[src/rtl/frac_div_pkg.sv]
// Shared constants and state encoding for the frac_div17 sequential fractional divider.
package frac_div_pkg;

  localparam int NW   = 17;
  localparam int DW   = 8;
  localparam int FRAC = 7;
  localparam int QI   = NW + FRAC;

  typedef enum logic [1:0] {
    IDLE,
    CALC,
    DONE
  } state_t;

  localparam logic [NW-1:0] SAT_POS = 17'h0FFFF;
  localparam logic [NW-1:0] SAT_NEG = 17'h10000;

endpackage

[src/rtl/frac_div_absval.sv]
// Two's complement to sign + magnitude; the magnitude is one bit wider so the most negative value fits.
module frac_div_absval #(
  parameter int W = 8
) (
  input  logic [W-1:0] val,
  output logic         neg,
  output logic [W:0]   mag
);

  assign neg = val[W-1];
  assign mag = neg ? ({1'b0, ~val} + (W+1)'(1)) : {1'b0, val};

endmodule

[src/rtl/frac_div17.sv]
// Sequential signed fractional divider: quo = (num << FRAC) / den, restoring, one quotient bit per cycle.
// Optional macro FRAC_DIV_ROUND_EN: round half-up with one extra finalise cycle (default truncates).
module frac_div17
  import frac_div_pkg::*;
(
  input  logic          clk,
  input  logic          rst_n,
  input  logic          in_valid,
  output logic          in_ready,
  input  logic [NW-1:0] num,
  input  logic [DW-1:0] den,
  output logic          out_valid,
  input  logic          out_ready,
  output logic [NW-1:0] quo,
  output logic          sat,
  output logic          dz
);

  localparam logic [4:0] LAST_IT = 5'(QI);

  state_t        state_q, state_d;
  logic [4:0]    cnt_q, cnt_d;
  logic [QI-1:0] dvd_q, dvd_d;
  logic [9:0]    rem_q, rem_d;
  logic [DW:0]   den_mag_q, den_mag_d;
  logic          sign_q, sign_d;
  logic          nneg_q, nneg_d;
  logic [NW-1:0] quo_q, quo_d;
  logic          sat_q, sat_d;
  logic          dz_q, dz_d;

  logic          num_sign, den_sign;
  logic [NW:0]   num_mag;
  logic [DW:0]   den_mag;
  logic [9:0]    trial;
  logic [QI:0]   m;
  logic [QI:0]   limit;
  logic [1:0]    unused_bits;

  frac_div_absval #(.W(NW)) u_num_abs (.val(num), .neg(num_sign), .mag(num_mag));
  frac_div_absval #(.W(DW)) u_den_abs (.val(den), .neg(den_sign), .mag(den_mag));

  // |num| never exceeds 2^16 and the remainder stays below |den|, so these top bits are always zero.
  assign unused_bits = {num_mag[NW], rem_q[9]};

`ifdef FRAC_DIV_ROUND_EN
  logic round_up;
  assign round_up = {rem_q[8:0], 1'b0} >= {1'b0, den_mag_q};
`endif

  assign trial = {rem_q[8:0], dvd_q[QI-1]};
  assign m     = {1'b0, dvd_q};
  assign limit = sign_q ? (QI+1)'(65536) : (QI+1)'(65535);

  always_comb begin
    state_d   = state_q;
    cnt_d     = cnt_q;
    dvd_d     = dvd_q;
    rem_d     = rem_q;
    den_mag_d = den_mag_q;
    sign_d    = sign_q;
    nneg_d    = nneg_q;
    quo_d     = quo_q;
    sat_d     = sat_q;
    dz_d      = dz_q;
    unique case (state_q)
      IDLE: begin
        if (in_valid) begin
          state_d   = CALC;
          cnt_d     = '0;
          rem_d     = '0;
          dvd_d     = {num_mag[NW-1:0], {FRAC{1'b0}}};
          den_mag_d = den_mag;
          sign_d    = num_sign ^ den_sign;
          nneg_d    = num_sign;
          quo_d     = '0;
          sat_d     = 1'b0;
          dz_d      = 1'b0;
        end
      end
      CALC: begin
        // A zero divisor skips the loop and reports full-scale in the numerator's direction.
        if (den_mag_q == '0) begin
          state_d = DONE;
          quo_d   = nneg_q ? SAT_NEG : SAT_POS;
          sat_d   = 1'b1;
          dz_d    = 1'b1;
        end else if (cnt_q < LAST_IT) begin
          if (trial >= {1'b0, den_mag_q}) begin
            rem_d = trial - {1'b0, den_mag_q};
            dvd_d = {dvd_q[QI-2:0], 1'b1};
          end else begin
            rem_d = trial;
            dvd_d = {dvd_q[QI-2:0], 1'b0};
          end
          cnt_d = cnt_q + 5'd1;
`ifdef FRAC_DIV_ROUND_EN
        end else if (cnt_q == LAST_IT) begin
          dvd_d = dvd_q + QI'(round_up);
          cnt_d = cnt_q + 5'd1;
`endif
        end else begin
          state_d = DONE;
          if (m > limit) begin
            quo_d = sign_q ? SAT_NEG : SAT_POS;
            sat_d = 1'b1;
          end else begin
            quo_d = sign_q ? (~m[NW-1:0] + NW'(1)) : m[NW-1:0];
            sat_d = 1'b0;
          end
        end
      end
      DONE: begin
        if (out_ready) begin
          state_d = IDLE;
        end
      end
      default: state_d = IDLE;
    endcase
  end

  always_ff @(posedge clk or negedge rst_n) begin
    if (!rst_n) begin
      state_q   <= IDLE;
      cnt_q     <= '0;
      dvd_q     <= '0;
      rem_q     <= '0;
      den_mag_q <= '0;
      sign_q    <= 1'b0;
      nneg_q    <= 1'b0;
      quo_q     <= '0;
      sat_q     <= 1'b0;
      dz_q      <= 1'b0;
    end else begin
      state_q   <= state_d;
      cnt_q     <= cnt_d;
      dvd_q     <= dvd_d;
      rem_q     <= rem_d;
      den_mag_q <= den_mag_d;
      sign_q    <= sign_d;
      nneg_q    <= nneg_d;
      quo_q     <= quo_d;
      sat_q     <= sat_d;
      dz_q      <= dz_d;
    end
  end

  assign in_ready  = (state_q == IDLE);
  assign out_valid = (state_q == DONE);
  assign quo       = quo_q;
  assign sat       = sat_q;
  assign dz        = dz_q;

endmodule

[config.mk]
export PLATFORM = ihp-sg13g2
export DESIGN_NAME = frac_div17
export DESIGN_NICKNAME = d
export VERILOG_FILES = /design/src/rtl/frac_div_pkg.sv /design/src/rtl/frac_div_absval.sv /design/src/rtl/frac_div17.sv
export SDC_FILE = /design/constraint.sdc
export NUM_CORES = 1
export LEC_CHECK = 0
export BUFFER_PORTS_ARGS = -buffer_cell sg13g2_buf_2
export CAP_MARGIN = 20
export CELL_PAD_IN_SITES_DETAIL_PLACEMENT = 0
export CELL_PAD_IN_SITES_GLOBAL_PLACEMENT = 1
export CORE_MARGIN = 30
export CORE_UTILIZATION = 40
export CTS_CLUSTER_DIAMETER = 150
export CTS_CLUSTER_SIZE = 5
export DETAILED_ROUTE_END_ITERATION = 12
export PLACE_DENSITY = 0.8
export SETUP_SLACK_MARGIN = 0.02
export SKIP_LAST_GASP = 1
export SYNTH_ARGS = -nofsm -noshare
export SYNTH_HDL_FRONTEND = slang
export SYNTH_SLANG_ARGS = --single-unit
[constraint.sdc]
create_clock -name clk -period 2.1 [get_ports clk]
set_input_delay 0.21 -clock clk [delete_from_list [all_inputs] [get_ports clk]]
set_output_delay 0.21 -clock clk [all_outputs]
set_load 0.02 [all_outputs]
==> flow_metrics.env, run 1 <==
export IMPL_drt_initial_drc_count=147
export IMPL_synth_avg_cell_area_sq_um=15.0
export IMPL_cp_start_kind="flip-flop"
export IMPL_clk_latency_ns=0.30
export IMPL_fanout_violations=1
export IMPL_gp_congestion=0.495
export IMPL_grt_pass1_wl_mm=24.4
export IMPL_placed_cell_area_sq_um=8220
export IMPL_num_fill_cells=1185
export IMPL_synthTopCellsByCount="69 x dfrbpq_1, 61 x o21ai_1, 45 x nand2_1"
export IMPL_routedWlPerCell_um=25.7
export IMPL_setup_slack_ns=0.276
export IMPL_violations="max-fanout violations"
export IMPL_r2r_start="dvd_q[1]"
export IMPL_synthFlopType="dfrbpq_1"
export IMPL_cp_required_ns=2.27
export IMPL_numCtsBuffers=17
export IMPL_synth_comb_area_leader="simple AND/OR/NAND/NOR gates"
export IMPL_ir_worst_vdd_v=0.00589
export IMPL_synth_compound_area_share_pct=16.0
export IMPL_cts_clk_slew_worst_paths_ns=0.03
export IMPL_yosysSeqAreaShare_pct=42.8
export IMPL_area_delta_synth_final_pct=14.2
export IMPL_r2r_cells=8
export IMPL_drtAntennaViolNets=0
export IMPL_fin_skew_ns=0.0109
export IMPL_hpwl_mm=12.3
export IMPL_core_area_sq_um=19600
export IMPL_rsz0062_at_grt="false"
export IMPL_io_buffers=49
export IMPL_multi_input_area_sq_um=3950
export IMPL_yosysWarningCount=1
export IMPL_maxSlewHeadroom_pct=84.1
export IMPL_regArea_sq_um=3380
export IMPL_fp_dieH_um=201
export IMPL_synth_top_area_share_pct=42.8
export IMPL_cts_sinks=69
export IMPL_path_class="reg -> reg"
export IMPL_slew_violations=0
export IMPL_critPathLaunch="dvd_q[1]"
export IMPL_wl_metal4_um=351
export IMPL_crit_fanout=8
export IMPL_postLayoutCellArea_sq_um=9030
export IMPL_cts_tree="done"
export IMPL_fin_nets=625
export IMPL_dieArea_sq_um=40200
export IMPL_antenna_found_initial=0
export IMPL_start_util_pct=40.3
export IMPL_muxShareOfSynthArea_pct=0.918
export IMPL_min_path_type="in -> reg"
export IMPL_wl_metal3_mm=6.98
export IMPL_gr_total_overflow=0
export IMPL_drive_gt1_share_pct=13.9
export IMPL_post_cts_resized=0
export IMPL_setup_total_negative_slack_ns=0
export IMPL_die_w_um=201
export IMPL_synth_area_sq_um=7910
export IMPL_timing_final_crit_share_pct=86.8
export IMPL_r2r_setup_slack_ns=0.28
export IMPL_diodes=0
export IMPL_grt_pass1_vias=3894
export IMPL_r2r_end="quo[2]"
export IMPL_p_leak_nw=711
export IMPL_powerDensity_nw_per_um2=784
export IMPL_finalCriticalPeriod_ns=1.82
export IMPL_io_pins=50
export IMPL_hold_violations=0
export IMPL_setup_viol=0
export IMPL_synth_cell_types=35
export IMPL_cap_violations=0
export IMPL_postSynthCellCount=528
export IMPL_drc=0
export IMPL_place_worst_setup_slack_ns=0.277
export IMPL_synth_most_common_cell="dfrbpq_1"
export IMPL_cts_htree_levels=4
export IMPL_synth_xor_area_share_pct=7.89
export IMPL_grt_use_total_pct=5.33
export IMPL_yosys_register_bits=69
export IMPL_vias=3778
export IMPL_min_path_cells=3
export IMPL_cts_root_buf="buf_8"
export IMPL_synth_simple_gate_area_share_pct=25.1
export IMPL_postCtsSetupBuffers=0
export IMPL_tap_cells=0
export IMPL_cts_buffer_depth=2
export IMPL_setup_worst_path_end_class="flip-flop"
export IMPL_worstMarginPinSlew_ns=0.399
export IMPL_drt_wl_total_mm=15.6
export IMPL_metal2Wirelength_mm=8.22
export IMPL_drt_pass1_iter_count=4
export IMPL_synth_area_leader_cell="dfrbpq_1"
export IMPL_synth_area_top_cells="dfrbpq_1 43%, o21ai_1 7.0%, xnor2_1 5.0%"
export IMPL_hold_path_startpoint="out_ready"
export IMPL_num_rows=37
export IMPL_clock_fmax_mhz=548
export IMPL_syn_nets=557
export IMPL_outcome="complete, but fails checks"
export IMPL_grt_max_degree=17
export IMPL_hold_end="state_q[1]"
export IMPL_cp_arrival_ns=2.00
export IMPL_via_per_inst=6.24
export IMPL_postCtsHoldBufs=0
==> state kept, by name, summed over array words and instances, names as in the netlist <==
name,count
dz,1
rem_q,9
quo,17
sat,1
state_q,2
cnt_q,5
dvd_q,24
den_mag_q,8
nneg_q,1
sign_q,1
==> final cells by class <==
type | count | share of cell area [%]
timing repair buffer | 89 | 8.34
clock inverter | 11 | 0.663
multi-input combinational | 393 | 43.7
sequential | 69 | 37.4
clock buffer | 17 | 8.29
inverter | 26 | 1.59
==> worst max path at each step <==
stage / endpoint / slack [ns] / depth (start not counted)
3_5_place_dp: quo[15] / 0.28 / 8
3_3_place_gp: quo[7] / 0.29 / 8
6_report: quo[2] / 0.28 / 8
2_1_floorplan: quo[7] / 0.64 / 10
5_1_grt: quo[2] / 0.09 / 8
4_1_cts: quo[2] / 0.25 / 8
==> power breakdown <==
group          switching (mW)  internal [mW]  total, mW
combinational            1.45          0.982       2.43
sequential              0.381           2.64       3.02
clock                   0.480           1.15       1.63
==> placed cells by master, fill, tap and decap left out, types with 9 or more instances in the layout <==
cell type | netlist | routed
a21o_1 | 11 | 11
a21oi_1 | 21 | 21
a21oi_2 | 10 | 10
a22oi_1 | 19 | 19
buf_1 | 15 | 38
buf_16 | 1 | 16
buf_2 | 14 | 50
dfrbpq_1 | 69 | 69
inv_1 | 25 | 36
nand2_1 | 45 | 45
nand2b_1 | 33 | 33
nand3_1 | 40 | 40
nor2_1 | 38 | 38
nor2b_1 | 15 | 15
nor3_1 | 9 | 9
o21ai_1 | 61 | 61
xnor2_1 | 27 | 27
xor2_1 | 16 | 16
==> kinds of logic after synthesis <==
family          Yosys count
buf+inv                  66
xor+xnor                 43
simple gates            222
mux                       4
compound gates          124
flops                    69
==> critical path: stages, from the launching register on <==
cell and delay [ns]:
dfrbpq_1 0.21, or4_1 0.29, nor4_2 0.22, nand4_1 0.23, nand3_1 0.12, nand3_1 0.24, buf_1 0.18, nand2b_1 0.11
a21oi_1 0.09
==> per-layer routing <==
| layer | part of all wire [%] | vias up | GRT usage, % |
|---|---|---|---|
| Metal5 | 0 | - | 0 |
| Metal4 | 2.3 | 0 | 0 |
| Metal3 | 45 | 65 | 8.60 |
| Metal2 | 53 | 1712 | 13.2 |
| Metal1 | - | 2001 | - |
==> stage by stage <==
stage	hold slack [ns]	power [mW]	std cells	utilization [%]
3_3_place_gp	0.291	5.41	577	42.0
2_1_floorplan	0.274	4.87	528	-
4_1_cts	0.0894	7.14	605	46.1
6_report	0.0988	7.09	605	46.1
3_5_place_dp	0.292	5.47	577	42.0
5_1_grt	0.0900	7.52	605	46.1
No activity file was read; power rests on OpenSTA's default activity.
==> run 2, diff against run 1 <==
--- a/config.mk
+++ b/config.mk
@@ -15,6 +15,7 @@
 export CTS_CLUSTER_SIZE = 5
 export DETAILED_ROUTE_END_ITERATION = 12
 export PLACE_DENSITY = 0.8
+export REMOVE_ABC_BUFFERS = 1
 export SETUP_SLACK_MARGIN = 0.02
 export SKIP_LAST_GASP = 1
 export SYNTH_ARGS = -nofsm -noshare
==> flow_metrics.env, run 2 (synthesis gave the netlist of run 1 again) <==
export IMPL_outcome="complete, but fails checks"
export IMPL_violations="max-fanout violations"
export IMPL_finalCriticalPeriod_ns=1.82
export IMPL_worst_path_max_delay_cell="nor4_1"
export IMPL_top_usage_layer="Metal2"
export IMPL_drive_gt1_share_pct=13.9
export IMPL_start_util_pct=40.3
export IMPL_setup_slack_ns=0.280
export IMPL_hpwl_mm=12.5
export IMPL_slowest_delay_ns=0.33
export IMPL_fp_dieH_um=201
export IMPL_powerDensity_nw_per_um2=786
export IMPL_grt_max_degree=17
export IMPL_cap_violations=0
export IMPL_metal2Wirelength_mm=8.18
export IMPL_timing_final_crit_share_pct=86.7
export IMPL_final_common_cell="dfrbpq_1"
export IMPL_cp_start_kind="flip-flop"
export IMPL_fin_nets=625
export IMPL_clk_latency_ns=0.30
export IMPL_core_area_sq_um=19600
export IMPL_crit_top_cell="buf_1"
export IMPL_diodes=0
export IMPL_io_buffers=49
export IMPL_multi_input_area_sq_um=3950
export IMPL_setup_viol=0
export IMPL_cp_arrival_ns=1.98
export IMPL_num_rows=37
export IMPL_hold_path_startpoint="out_ready"
export IMPL_grt_util_metal4_pct=0
export IMPL_wl_metal3_mm=7.31
export IMPL_use_metal2_pct=12.9
export IMPL_regMostFlops="dvd_q"
export IMPL_clock_fmax_mhz=549
export IMPL_r2r_setup_slack_ns=0.28
export IMPL_fin_skew_ns=0.0100
export IMPL_postCtsHoldBufs=0
export IMPL_grt_use_total_pct=5.39
export IMPL_slew_violations=0
export IMPL_cp_required_ns=2.26
export IMPL_post_cts_resized=0
export IMPL_cts_tree="done"
export IMPL_crit_fanout=8
export IMPL_drc=0
export IMPL_path_class="reg -> reg"
export IMPL_setup_total_negative_slack_ns=0
export IMPL_via_per_inst=6.31
export IMPL_die_w_um=201
export IMPL_tap_cells=0
export IMPL_regArea_sq_um=3380
export IMPL_largest_reg_flops=24
export IMPL_final_cell_mix="69 x dfrbpq_1, 61 x o21ai_1, 51 x buf_2"
export IMPL_num_fill_cells=1179
export IMPL_critPathLaunch="den_mag_q[5]"
export IMPL_drt_pass1_iter_count=4
export IMPL_cts_buffer_depth=2
export IMPL_cts_clk_slew_worst_paths_ns=0.03
export IMPL_setup_worst_path_end_class="flip-flop"
export IMPL_numCtsBuffers=17
export IMPL_io_pins=50
export IMPL_r2r_start="den_mag_q[5]"
export IMPL_cts_sinks=69
export IMPL_grt_use_metal3_pct=9.09
export IMPL_fanout_violations=1
export IMPL_min_path_type="in -> reg"
export IMPL_grt_pass1_vias=3930
export IMPL_drt_wl_total_mm=15.8
export IMPL_ir_worst_vdd_v=0.00593
export IMPL_drt_initial_drc_count=133
export IMPL_antenna_found_initial=0
export IMPL_worstMarginPinSlew_ns=0.335
export IMPL_grt_pass1_wl_mm=24.8
export IMPL_maxSlewHeadroom_pct=86.7
export IMPL_rsz0062_at_grt="false"
export IMPL_cts_root_buf="buf_8"
export IMPL_p_leak_nw=716
export IMPL_postCtsSetupBuffers=0
export IMPL_area_delta_synth_final_pct=14.1
export IMPL_cts_htree_levels=4
export IMPL_dieArea_sq_um=40200
export IMPL_vias=3820
export IMPL_fin_total_pwr_mw=7.09
export IMPL_gr_total_overflow=0
export IMPL_drtAntennaViolNets=0
export IMPL_worstPathCellList="nor4_1, a22oi_1, a21oi_1, nor2b_1, buf_1, buf_1, buf_1, nor2_1, a21oi_1"
export IMPL_routedWlPerCell_um=26.1
export IMPL_place_worst_setup_slack_ns=0.302
export IMPL_hold_violations=0
export IMPL_gp_congestion=0.505
export IMPL_wl_metal4_um=309
[run 2: changes by cell type in the layout (fill, tap and decap cells not counted)]
cell   delta
buf_2     +1
buf_8     -1
[run 2: through the flow]
step                hold slack (ns)  std cells  utilization (%)  area [sq um]
floorplan                     0.274        488                -          7470
global placement              0.284        577             41.9          8210
detailed placement            0.276        577             41.9          8210
CTS                          0.0926        605             46.0          9020
global route                  0.101        605             46.0          9020
finish                        0.110        605             46.0          9020
[run 2: path summary, 6_finish.rpt]
path	to	cells after the start
max	quo[2]	9
min in group asynchronous	quo[4]	1
max in group asynchronous	dvd_q[20]	3
min	state_q[1]	3
min reg2reg	dz	2
max reg2reg	quo[2]	9
[run 2: layout make-up]
cell class | count | share of cell area [%]
Clock inverter | 11 | 0.664
Timing Repair Buffer | 89 | 8.19
Clock buffer | 17 | 8.31
Sequential cell | 69 | 37.5
Multi-Input combinational cell | 393 | 43.8
Inverter | 26 | 1.59
[run 2: per-layer routing]
layer	vias up	part of all wire (%)
Metal3	57	46
Metal5	-	0
Metal2	1758	52
Metal4	0	2.0
Metal1	2005	-
[run 2: critical path, delay by kind of cell, from the launching register on]
family / cells / cell delay, ns
AND/OR/NAND/NOR: 3 / 0.57
buffers and inverters: 3 / 0.56
flip-flops: 1 / 0.23
AO/OA/AOI/OAI: 3 / 0.33
[run 2: power by group]
part	switching [mW]	internal (mW)
Sequential	0.375	2.64
Clock	0.481	1.15
Combinational	1.47	0.968
==> run 3, diff against run 2 <==
--- a/config.mk
+++ b/config.mk
@@ -14,7 +14,7 @@
 export CTS_CLUSTER_DIAMETER = 150
 export CTS_CLUSTER_SIZE = 5
 export DETAILED_ROUTE_END_ITERATION = 12
-export PLACE_DENSITY = 0.8
+export PLACE_DENSITY = 0.83
 export REMOVE_ABC_BUFFERS = 1
 export SETUP_SLACK_MARGIN = 0.02
 export SKIP_LAST_GASP = 1
==> constraint.sdc (replaced) <==
create_clock -name clk -period 1.55 [get_ports clk]
set_input_delay 0.155 -clock clk [delete_from_list [all_inputs] [get_ports clk]]
set_output_delay 0.155 -clock clk [all_outputs]
set_load 0.02 [all_outputs]
==> flow_metrics.env, run 3 (synthesis gave the netlist of run 1 again) <==
export IMPL_multi_input_area_sq_um=3980
export IMPL_wl_metal4_um=444
export IMPL_r2r_cells=9
export IMPL_cts_clk_slew_worst_paths_ns=0.03
export IMPL_wl_metal3_mm=7.22
export IMPL_cts_htree_levels=4
export IMPL_gr_total_overflow=0
export IMPL_drc=0
export IMPL_io_buffers=49
export IMPL_min_path_cells=3
export IMPL_p_leak_nw=690
export IMPL_fin_skew_ns=0.00295
export IMPL_hold_path_startpoint="out_ready"
export IMPL_vias=3988
export IMPL_hold_end="state_q[1]"
export IMPL_final_cell_mix="78 x buf_1, 67 x dfrbpq_1, 61 x o21ai_1"
export IMPL_maxSlewHeadroom_pct=90.6
export IMPL_finalCriticalPeriod_ns=1.46
export IMPL_via_per_inst=6.08
export IMPL_numCtsBuffers=17
export IMPL_antenna_found_initial=0
export IMPL_crit_fanout=3
export IMPL_slew_violations=0
export IMPL_r2r_setup_slack_ns=0.09
export IMPL_cts_buffer_depth=2
export IMPL_worstMarginPinSlew_ns=0.236
export IMPL_clock_fmax_mhz=683
export IMPL_area_delta_synth_final_pct=20.3
export IMPL_core_area_sq_um=19600
export IMPL_drive_gt1_share_pct=15.4
export IMPL_ir_worst_vdd_v=0.0121
export IMPL_dieArea_sq_um=40200
export IMPL_postLayoutCellArea_sq_um=9510
export IMPL_cp_arrival_ns=1.63
export IMPL_fanout_violations=1
export IMPL_io_pins=50
export IMPL_regMostFlops="dvd_q"
export IMPL_grt_pass1_vias=3995
export IMPL_drt_initial_drc_count=213
export IMPL_cts_root_buf="buf_8"
export IMPL_routedWlPerCell_um=25.2
export IMPL_num_fill_cells=1153
export IMPL_die_w_um=201
export IMPL_cts_sinks=69
export IMPL_drt_wl_total_mm=16.5
export IMPL_rsz0062_at_grt="false"
export IMPL_final_common_cell="buf_1"
export IMPL_r2r_start="den_mag_q[4]"
export IMPL_path_class="reg -> reg"
export IMPL_violations="max-fanout violations"
export IMPL_grt_use_total_pct=5.57
export IMPL_cp_required_ns=1.72
export IMPL_metal2Wirelength_mm=8.81
export IMPL_cap_violations=0
export IMPL_gp_congestion=0.506
export IMPL_largest_reg_flops=24
export IMPL_start_util_pct=40.3
export IMPL_crit_top_cell="buf_1"
export IMPL_drtAntennaViolNets=0
export IMPL_cp_start_kind="flip-flop"
export IMPL_tap_cells=0
export IMPL_worst_path_max_delay_cell="or4_1"
export IMPL_slowest_delay_ns=0.20
export IMPL_num_rows=37
export IMPL_placed_cell_area_sq_um=8580
export IMPL_fp_dieH_um=201
export IMPL_grt_max_degree=17
export IMPL_setup_viol=0
export IMPL_min_path_type="in -> reg"
export IMPL_powerDensity_nw_per_um2=1060
export IMPL_diodes=0
export IMPL_grt_pass1_wl_mm=25.9
export IMPL_setup_worst_path_end_class="flip-flop"
export IMPL_worstPathCellList="buf_1, nand2b_1, nand3_1, a21o_1, a221oi_1, o21ai_1, buf_1, and3_1, or4_1"
export IMPL_timing_hold_ws_ns=0.0641
export IMPL_timing_final_crit_share_pct=94.4
export IMPL_crit_buf_inv=2
export IMPL_outcome="complete, but fails checks"
export IMPL_clk_latency_ns=0.29
export IMPL_fin_nets=676
export IMPL_hold_violations=0
export IMPL_setup_total_negative_slack_ns=0
export IMPL_cts_tree="done"
export IMPL_regArea_sq_um=3380
export IMPL_hpwl_mm=13.1
export IMPL_drt_pass1_iter_count=4
export IMPL_cp_top_family="compound AO/OA/AOI/OAI gates"
export IMPL_r2r_end="rem_q[6]"
-- run 3: metal layers --
layer | GRT usage [%] | share of wire (%) | vias to the layer above
Metal5 | 0 | 0.15 | -
Metal3 | 8.86 | 44 | 79
Metal2 | 14.0 | 53 | 1808
Metal1 | - | - | 2099
Metal4 | 0 | 2.7 | 2
-- run 3: final cells by class --
class | count | area share, %
clock buffers | 17 | 7.88
clock inverters | 11 | 0.629
inverters | 26 | 1.51
multi-input cells | 393 | 41.8
flip-flops and latches | 69 | 35.6
repair buffers | 140 | 12.6
-- run 3: worst reg2reg max path: cells and delay by family, from the launching register on --
kind / cells / stage delay, ns
buf+inv: 2 / 0.21
compound gates: 3 / 0.48
flops: 1 / 0.19
simple gates: 4 / 0.47
-- run 3: how the worst max path moves through the flow --
stage | from | endpoint | slack, ns | cells after the start
finish | den_mag_q[4] | rem_q[6] | 0.09 | 9
global route | den_mag_q[5] | rem_q[0] | 0.0005 | 10
CTS | den_mag_q[3] | rem_q[0] | 0.04 | 9
detailed placement | den_mag_q[0] | rem_q[6] | 0.06 | 8
global placement | num[1] | dvd_q[23] | 0.08 | 8
floorplan | den_mag_q[5] | quo[0] | -0.39 | 6
-- run 3: repair_timing --
action | CTS | global route
gates resized for setup | 0 | 9
hold buffers | 0 | 0
setup buffers | 0 | 12
endpoints found under the setup margin | 0 | 30
-- run 3: metrics by stage --
step | power [mW] | std cells | util, % | worst slack (ns)
floorplan | 6.23 | 488 | - | -0.393
global placement | 7.62 | 616 | 43.8 | 0.0846
detailed placement | 7.72 | 616 | 43.8 | 0.0612
CTS | 9.96 | 644 | 47.9 | 0.0441
global route | 10.7 | 656 | 48.5 | 0.000549
finish | 10.1 | 656 | 48.5 | 0.0865
-- run 3: where the power goes --
part | internal (mW) | total, mW | switching (mW)
clock network | 1.56 | 2.20 | 0.635
registers | 3.58 | 4.02 | 0.441
logic | 1.63 | 3.84 | 2.22
total | 6.77 | 10.1 | 3.29
